<file path="src/rtl/timer_counter.sv">
// ---------------------------------------------------------------------------
// timer_counter
//
// Memory-mapped down-counting timer with one-shot and auto-reload modes and a
// maskable interrupt request.
//
// Register map (word offset on Addr):
//   0 CTRL   : bit0 En, bits[2:1] Mode (1 = auto-reload, else one-shot),
//              bit3 IM (interrupt mask); upper bits read 0
//   1 PRESET : 32-bit reload value
//   2 COUNT  : current count (read-only)
//   3 unused : reads 0, writes ignored
//
// Ports:
//   clk   - sole clock, rising edge
//   reset - asynchronous active-low reset
//   Addr  - register word offset
//   We    - write strobe for this device
//   Din   - write data
//   Dout  - combinational read data for Addr
//   IRQ   - interrupt request (pending AND IM)
// ---------------------------------------------------------------------------
module timer_counter (
    input  logic        clk,
    input  logic        reset,
    input  logic [1:0]  Addr,
    input  logic        We,
    input  logic [31:0] Din,
    output logic [31:0] Dout,
    output logic        IRQ
);

    typedef enum logic [1:0] {
        IDLE = 2'd0,
        LOAD = 2'd1,
        CNT  = 2'd2,
        INT  = 2'd3
    } state_t;

    state_t      state;
    state_t      state_next;

    logic [3:0]  ctrl;
    logic [31:0] preset;
    logic [31:0] count;
    logic [31:0] count_next;
    logic        irq_pend;

    logic        irq_set;      // terminal count reached this cycle
    logic        irq_clr_fsm;  // auto-reload leaving INT: end the pulse
    logic        en_clr;       // one-shot leaving INT: drop En

    logic        en;
    logic        auto_reload;
    logic        wr_ctrl;
    logic        wr_preset;

    assign en          = ctrl[0];
    assign auto_reload = (ctrl[2:1] == 2'b01);
    assign wr_ctrl     = We && (Addr == 2'd0);
    assign wr_preset   = We && (Addr == 2'd1);

    // Next-state and datapath control
    always_comb begin
        state_next  = state;
        count_next  = count;
        irq_set     = 1'b0;
        irq_clr_fsm = 1'b0;
        en_clr      = 1'b0;
        case (state)
            IDLE: begin
                if (en) begin
                    state_next = LOAD;
                end
            end
            LOAD: begin
                count_next = preset;
                state_next = CNT;
            end
            CNT: begin
                if (!en) begin
                    state_next = IDLE;
                end else if (count > 32'd1) begin
                    count_next = count - 32'd1;
                end else begin
                    // Covers COUNT of 1 and 0, so the count never wraps.
                    count_next = 32'd0;
                    irq_set    = 1'b1;
                    state_next = INT;
                end
            end
            INT: begin
                if (auto_reload) begin
                    irq_clr_fsm = 1'b1;
                    state_next  = LOAD;
                end else begin
                    en_clr     = 1'b1;
                    state_next = IDLE;
                end
            end
            default: begin
                state_next = IDLE;
            end
        endcase
    end

    // State register
    always_ff @(posedge clk or negedge reset) begin
        if (!reset) begin
            state <= IDLE;
        end else begin
            state <= state_next;
        end
    end

    // Count register
    always_ff @(posedge clk or negedge reset) begin
        if (!reset) begin
            count <= 32'd0;
        end else begin
            count <= count_next;
        end
    end

    // CTRL: a CPU write takes priority over the one-shot En clear.
    always_ff @(posedge clk or negedge reset) begin
        if (!reset) begin
            ctrl <= 4'd0;
        end else if (wr_ctrl) begin
            ctrl <= Din[3:0];
        end else if (en_clr) begin
            ctrl[0] <= 1'b0;
        end
    end

    // PRESET: only sampled by LOAD, so writes mid-count do not disturb COUNT.
    always_ff @(posedge clk or negedge reset) begin
        if (!reset) begin
            preset <= 32'd0;
        end else if (wr_preset) begin
            preset <= Din;
        end
    end

    // Interrupt pending: any CTRL/PRESET write acknowledges, and wins over a
    // terminal count landing on the same edge.
    always_ff @(posedge clk or negedge reset) begin
        if (!reset) begin
            irq_pend <= 1'b0;
        end else if (wr_ctrl || wr_preset) begin
            irq_pend <= 1'b0;
        end else if (irq_set) begin
            irq_pend <= 1'b1;
        end else if (irq_clr_fsm) begin
            irq_pend <= 1'b0;
        end
    end

    // Read mux
    always_comb begin
        Dout = 32'd0;
        case (Addr)
            2'd0:    Dout = {28'd0, ctrl};
            2'd1:    Dout = preset;
            2'd2:    Dout = count;
            default: Dout = 32'd0;
        endcase
    end

    // Registers only, so no combinational path from the bus inputs.
    assign IRQ = irq_pend & ctrl[3];

endmodule

</file>
<file path="config.mk">
export PLATFORM = ihp-sg13g2
export DESIGN_NAME = timer_counter
export DESIGN_NICKNAME = d
export VERILOG_FILES = /design/src/rtl/timer_counter.sv
export SDC_FILE = /design/constraint.sdc
export NUM_CORES = 1
export LEC_CHECK = 0
export BUFFER_PORTS_ARGS = -buffer_cell sg13g2_buf_2
export CAP_MARGIN = 40
export CORE_MARGIN = 20
export CORE_UTILIZATION = 57
export DETAILED_ROUTE_END_ITERATION = 8
export PLACE_DENSITY = 0.89
export SETUP_SLACK_MARGIN = 0.1
export SLEW_MARGIN = 20
export SYNTH_ARGS = -nofsm -noshare
export SYNTH_HDL_FRONTEND = slang
export SYNTH_SLANG_ARGS = --single-unit
</file>
<file path="constraint.sdc">
create_clock -name clk -period 1.8 [get_ports clk]
set_input_delay 0.36 -clock clk [delete_from_list [all_inputs] [get_ports clk]]
set_output_delay 0.36 -clock clk [all_outputs]
set_load 0.1 [all_outputs]
</file>
* After elaboration in Yosys (flattened, before gate mapping)
Cells that the tools add are included.
** Cells by class
- $add $sub $neg :: 1
- Order comparisons :: 1
- Equal/unequal tests :: 9
- Multiplexer cells :: 21
- Bitwise logic cells :: 1
- Reduce and logical (&&, ||, !) cells :: 10
** Operators with widths (number)
- $pmux W32 S3 :: 1
- $mux W32 :: 2
- $pmux W32 S2 :: 1
- $gt A32 B1 Y1 const B :: 1
- $sub A32 B1 Y32 const B :: 1
- $mux W1 :: 13
- $pmux W2 S4 :: 1
- $eq A2 B1 Y1 const B :: 3
- $eq A2 B2 Y1 const B :: 3
- $mux W2 :: 3
- $logic_not A2 Y1 :: 2
- $ne A2 B2 Y1 const B :: 2
- $reduce_and A2 Y1 :: 2
- $reduce_bool A2 Y1 :: 2
- $ne A3 B3 Y1 const B :: 1
- $reduce_bool A3 Y1 :: 1
- $logic_and A1 B1 Y1 :: 2
- $and A1 B1 Y1 :: 1
- $logic_or A1 B1 Y1 :: 1
** Word-level totals
- Flip-flop bits (word level) :: 71
- Input bits :: 37
- Output and inout port bits :: 33
- Logic and storage cells :: 49

* Depth between registers and ports, before layout
Gate-level depths: netlist of the first run.
- Word-level depth :: 6
- Gate-level depth with buffers :: 9
- Gate-level depth less buffers :: 6

* Worst setup path after synthesis of the first run
OpenSTA, ideal clock, no wires.
- Kind :: in2out
- Start :: input port Addr[1]
- End :: output port Dout[0]
- Data arrival time :: 1414 ps
- Data required time :: 1440 ps
- Setup slack :: 26 ps
- Stages on the path :: 5
- Buffers on the path :: 1
- Path through :: buf_1 > inv_1 > nor2_1 > a21oi_1 > o21ai_1
** Between the ends
- Cells in the longest elaborated chain, start to end :: 2
- Elaborated cells between the ends (all ways) :: 4
** Ends and longest elaborated chain
- start, declared :: RTL line 26 : input logic [1:0] Addr,
- $eq A2 B2 Y1 (tied with other cells) :: RTL line 162 : case (Addr)
- $pmux W32 S3 (*) :: RTL line 162
- end, declared :: RTL line 29 : output logic [31:0] Dout,
Every way passes the cells marked *; elsewhere a longest branch is shown, timed or not.

* Worst setup path in the final report of the first run
- Start :: input port Addr[1]
- End :: output port Dout[21]
The elaborated chain is that of the path after synthesis.

==> flow_metrics.env, run 1 <==
export IMPL_cp_end_kind="primary output"
export IMPL_ys_seq_area_share_pct=45.93
export IMPL_peakVddDrop_mv=14.44
export IMPL_hold_path_class="in2reg"
export IMPL_multi_input_area_sq_um=3422
export IMPL_area_growth_pct=18.35
export IMPL_slew_viol_final=0
export IMPL_diodes=0
export IMPL_hold_depth=3
export IMPL_htreeDepth=4
export IMPL_critical_path_max_fanout=8
export IMPL_grt_pass1_vias=3918
export IMPL_tns_ps=0
export IMPL_drive_above_1_share_pct=17.63
export IMPL_numCtsBuffers=17
export IMPL_rr_endpoint="count[4]"
export IMPL_final_seq_area_sq_um=3478
export IMPL_syn_mean_instance_area_sq_um=15.81
export IMPL_seq_power_share_pct=50.4
export IMPL_finalHoldViolCount=0
export IMPL_die_width_um=155.3
export IMPL_drcViolationCount=0
export IMPL_slew_limit_headroom_pct=83.40
export IMPL_reg2reg_from="count[14]"
export IMPL_fin_crit_sh_pct=91.95
export IMPL_placed_cells=564
export IMPL_final_cell_mix="dfrbpq_1 (71), buf_2 (64), buf_1 (55)"
export IMPL_grt_pass1_wl_mm=24.83
export IMPL_first_pass_iters=5
export IMPL_clock_skew_ps=4.313
export IMPL_antenna_found_initial=0
export IMPL_die_h_um=155.3
export IMPL_dp_hpwl_mm=12.24
export IMPL_yosysUniqueCellTypes=29
export IMPL_final_area_sq_um=8965
export IMPL_violations="fanout limit"
export IMPL_tritoncts="done"
export IMPL_switching_power_w=0.002084
export IMPL_final_common_cell="dfrbpq_1"
export IMPL_report_power_total_w=0.006321
export IMPL_hold_path_end="ctrl[0]"
export IMPL_fmax_mhz=604.2
export IMPL_vias=4073
export IMPL_postLayoutCoreUtil_pct=71.29
export IMPL_stdcell_count=590
export IMPL_rsz0062_at_grt="no"
export IMPL_clock_latency_ps=330
export IMPL_p_leak_nw=290.8
export IMPL_die_area_sq_um=24110
export IMPL_routed_via_density=6.903
export IMPL_clock_path_buffers=2
export IMPL_critPathArrivalTime_ps=1300
export IMPL_nets=620
export IMPL_crit_type="in2out"
export IMPL_ys_flop_type="dfrbpq_1"
export IMPL_drv_fanout=1
export IMPL_numPortBuffers=69
export IMPL_maxCapViolations=0
export IMPL_crit_required_ps=1440
export IMPL_num_rows=29
export IMPL_grt_ovfl_total=0
export IMPL_synth_net_count=516
export IMPL_clk_pin_slew_ps=30
export IMPL_wl_per_cell_um=26.79
export IMPL_synth_area_sq_um=7575
export IMPL_drtIter0Drc=383
export IMPL_worst_pin_slew_ps=416.3
export IMPL_fp_coreArea_sq_um=12580
export IMPL_cts_sinks=71
export IMPL_status="complete, but fails checks"
export IMPL_p_int_w=0.004237
export IMPL_fillCellCount=574
export IMPL_period_needed_ps=1655
export IMPL_pwr_share_comb_pct=31.8
export IMPL_grtUsageTotal_pct=9.044
export IMPL_switching_share_pct=32.96
export IMPL_reg2reg_slack_ps=260
export IMPL_grt_max_degree=17
export IMPL_start_kind="primary input"
export IMPL_drt_total_wl_mm=15.81
export IMPL_start_util_pct=60.24
export IMPL_io_pins=70
export IMPL_min_from="Din[0]"
export IMPL_yosys_warnings=1
export IMPL_cts_root_buf="buf_4"
export IMPL_syn_inst=479
export IMPL_reg2regPathDepth=7
export IMPL_p_clk_share_pct=17.8
export IMPL_finalSetupViolCount=0
export IMPL_gp_congestion=0.5360
export IMPL_yosys_register_bits=71
export IMPL_power_density_nw_per_um2=705.1
export IMPL_detail_route_antenna_nets=0
export IMPL_nWellTaps=0
export IMPL_dpl_cell_area_sq_um=8510
==> power groups by stage <==
stage | sequential [W] | clock [W] | combinational, W
after global routing | 0.00324 | 0.00121 | 0.00216
after CTS | 0.00318 | 0.00115 | 0.00199
after global placement | 0.00318 | 0 | 0.00192
after detailed placement | 0.00320 | 0 | 0.00198
after floorplan | 0.00300 | 0 | 0.00156
final | 0.00319 | 0.00113 | 0.00201
==> metal layers <==
metal	track usage (%)	routed length, um
Metal5	0	20
Metal4	0.3263	1186
Metal3	14.04	6866
Metal2	22.92	7734
==> worst max-delay path, cell delays in order <==
cell and delay [ps]:
buf_2 100, inv_4 50, nor2_1 130, buf_2 170, buf_2 140, a22oi_1 80
inv_1 40, buf_2 210
==> worst max-delay path by stage <==
stage,from,to,slack [ps],depth (start not counted)
3_3_place_gp,Addr[1],Dout[21],200,8
4_1_cts,Addr[0],Dout[16],180,7
6_report,Addr[1],Dout[21],140,8
3_5_place_dp,Addr[0],Dout[16],190,7
2_1_floorplan,Addr[1],Dout[0],100,5
5_1_grt,Addr[1],Dout[9],120,8
==> cells in the mapped netlist (4+ instances only) <==
cell type	count	share of area, %
nand3b_1	4	0.67
nand4_1	51	7.3
nor2b_1	7	0.84
and2_1	15	1.8
nand3_1	42	5.0
mux2_1	36	8.6
a22oi_1	44	6.3
dfrbpq_1	71	46
nor2_1	16	1.5
buf_1	36	3.4
nor3_1	9	1.1
buf_2	7	0.84
nand2_1	33	3.2
nand2b_1	7	0.84
buf_8	5	1.6
o21ai_1	15	1.8
or2_1	7	0.84
nor4_1	5	0.72
a21oi_1	14	1.7
inv_1	40	2.9
==> sequential cells by signal, indices dropped and copies added, names as in the netlist <==
| signal | cells |
|---|---|
| irq_pend | 1 |
| ctrl | 4 |
| preset | 32 |
| count | 32 |
| state | 2 |
==> what timing repair did <==
action                                  CTS  global route
gates resized for setup                   0             2
hold buffers                              0             0
setup buffers                             0             0
endpoints found under the setup margin    0             3
==> layout make-up <==
class,count,area share (%)
clock buffer,17,4.372
clock inverter,9,0.5464
inverter,40,2.489
multi-input combinational,318,38.17
sequential,71,38.80
timing repair buffer,135,15.62
==> through the flow <==
| stage | worst slack [ps] | hold WS, ps |
|---|---|---|
| after global routing | 116.4 | 166.4 |
| after global placement | 197.3 | 288.3 |
| final | 144.9 | 199.0 |
| after floorplan | 100.9 | 270.1 |
| after detailed placement | 185.3 | 291.4 |
| after CTS | 178.2 | 175.9 |
==> cells by family after synthesis <==
group | share of synthesized area [%]
simple gates | 26.21
compound gates | 10.14
flops | 45.93
buf+inv | 9.104
mux | 8.625
Note: power is estimated with default switching activity, not from simulation.
==> run 2, diff against run 1 <==
Settings changed: PLACE_DENSITY 0.89 to 0.81.
==> flow_metrics.env, run 2 (synthesis results as in run 1) <==
export IMPL_wl_per_cell_um=27.55
export IMPL_grt_ovfl_total=0
export IMPL_grt_max_degree=17
export IMPL_clk_pin_slew_ps=30
export IMPL_finalSetupViolCount=0
export IMPL_htreeDepth=4
export IMPL_die_width_um=155.3
export IMPL_period_needed_ps=1620
export IMPL_pwr_share_comb_pct=32.0
export IMPL_drtIter0Drc=340
export IMPL_routed_via_density=6.886
export IMPL_p_leak_nw=286.5
export IMPL_io_pins=70
export IMPL_clock_skew_ps=4.323
export IMPL_critical_path_max_fanout=8
export IMPL_switching_power_w=0.002089
export IMPL_antenna_found_initial=0
export IMPL_start_kind="primary input"
export IMPL_seq_power_share_pct=50.3
export IMPL_crit_family="buffers and inverters"
export IMPL_path_depth=8
export IMPL_cts_resized=0
export IMPL_die_area_sq_um=24110
export IMPL_report_power_total_w=0.006337
export IMPL_fillCellCount=592
export IMPL_drive_above_1_share_pct=17.18
export IMPL_worst_pin_slew_ps=433.9
export IMPL_slew_viol_final=0
export IMPL_clock_latency_ps=330
export IMPL_crit_type="in2out"
export IMPL_stdcell_count=588
export IMPL_cp_startpoint="Addr[0]"
export IMPL_area_growth_pct=18.51
export IMPL_cts_sinks=71
export IMPL_path_common_cell="buf_2"
export IMPL_reg2regPathDepth=7
export IMPL_num_rows=29
export IMPL_final_cell_mix="dfrbpq_1 (71), buf_2 (60), buf_1 (54)"
export IMPL_tns_ps=0
export IMPL_fp_coreArea_sq_um=12580
export IMPL_numPortBuffers=69
export IMPL_first_pass_iters=4
export IMPL_grt_pass1_vias=3995
export IMPL_drt_total_wl_mm=16.20
export IMPL_numCtsBuffers=17
export IMPL_postCtsSetupBuffers=0
export IMPL_top_regs="count x32, preset x32, ctrl x4"
export IMPL_place_ws_ps=165.7
export IMPL_drv_fanout=1
export IMPL_critPathArrivalTime_ps=1260
export IMPL_hold_depth=2
export IMPL_max_stage_delay_ps=140
export IMPL_tritoncts="done"
export IMPL_power_density_nw_per_um2=705.9
export IMPL_slew_limit_headroom_pct=82.70
export IMPL_crit_chain="buf_2 > nor2b_1 > buf_2 > buf_2 > buf_2 > a22oi_1 > inv_1 > buf_8"
export IMPL_cts_hold_buffers_added=0
export IMPL_min_from="Din[27]"
export IMPL_die_h_um=155.3
export IMPL_final_seq_area_sq_um=3478
export IMPL_dp_hpwl_mm=12.53
export IMPL_nets=618
export IMPL_grtUsageTotal_pct=9.168
export IMPL_hold_path_class="in2reg"
export IMPL_p_int_w=0.004248
export IMPL_peakVddDrop_mv=15.78
export IMPL_reg2reg_from="count[14]"
export IMPL_detail_route_antenna_nets=0
export IMPL_status="complete, but fails checks"
export IMPL_layout_setup_ws_ps=179.8
export IMPL_fmax_mhz=617.2
export IMPL_rsz0062_at_grt="no"
export IMPL_final_common_cell="dfrbpq_1"
export IMPL_drcViolationCount=0
export IMPL_cts_root_buf="buf_4"
export IMPL_vias=4049
export IMPL_finalHoldViolCount=0
export IMPL_nWellTaps=0
export IMPL_gp_congestion=0.5354
export IMPL_switching_share_pct=32.96
export IMPL_start_util_pct=60.24
export IMPL_slowest_stage="nor2b_1"
export IMPL_grt_pass1_wl_mm=25.37
export IMPL_multi_input_area_sq_um=3407
export IMPL_clock_path_buffers=2
export IMPL_fin_crit_sh_pct=90.01
export IMPL_maxCapViolations=0
export IMPL_critPathBufInv=6
export IMPL_violations="fanout limit"
export IMPL_p_clk_share_pct=17.7
export IMPL_diodes=0
export IMPL_cp_end_kind="primary output"
export IMPL_placed_cells=562
export IMPL_crit_required_ps=1440
## run 2: area by class of cell
class                      instances  share of cell area (%)
multi-input combinational        318                   37.95
clock inverter                     9                  0.5457
timing repair buffer             133                   15.91
sequential                        71                   38.74
inverter                          40                   2.486
clock buffer                      17                   4.365
## run 2: worst paths after layout
check                        endpoint  slack [ps]
max                          Dout[12]         180
max in group asynchronous  preset[31]        1000
min in group asynchronous    count[0]         270
min                        preset[27]         220
max reg2reg                 count[29]         200
min reg2reg                 count[14]         320
## run 2: metal layers
metal   routed length [um]  GRT usage (%)  share of wire (%)  vias up
Metal5                   0              0                  0        -
Metal4                 745         0.4031                4.6        0
Metal3                7109          14.39                 44      151
Metal2                8343          22.96                 52     1913
Metal1                   -              -                  -     1985
## run 2: power groups by stage
stage | Clock (W) | Sequential (W) | Combinational, W
after floorplan | 0 | 0.00300 | 0.00156
after global placement | 0 | 0.00318 | 0.00195
after detailed placement | 0 | 0.00320 | 0.00201
after CTS | 0.00113 | 0.00318 | 0.00202
after global routing | 0.00120 | 0.00322 | 0.00218
final | 0.00112 | 0.00319 | 0.00203
## run 2: per-stage QoR
stage / area [sq um] / utilization, % / hold slack (ps)
2_1_floorplan: 7582 / - / 270.1
3_3_place_gp: 8533 / 67.85 / 298.6
3_5_place_dp: 8533 / 67.85 / 309.0
4_1_cts: 8974 / 71.36 / 204.0
5_1_grt: 8978 / 71.39 / 187.4
6_report: 8978 / 71.39 / 215.7
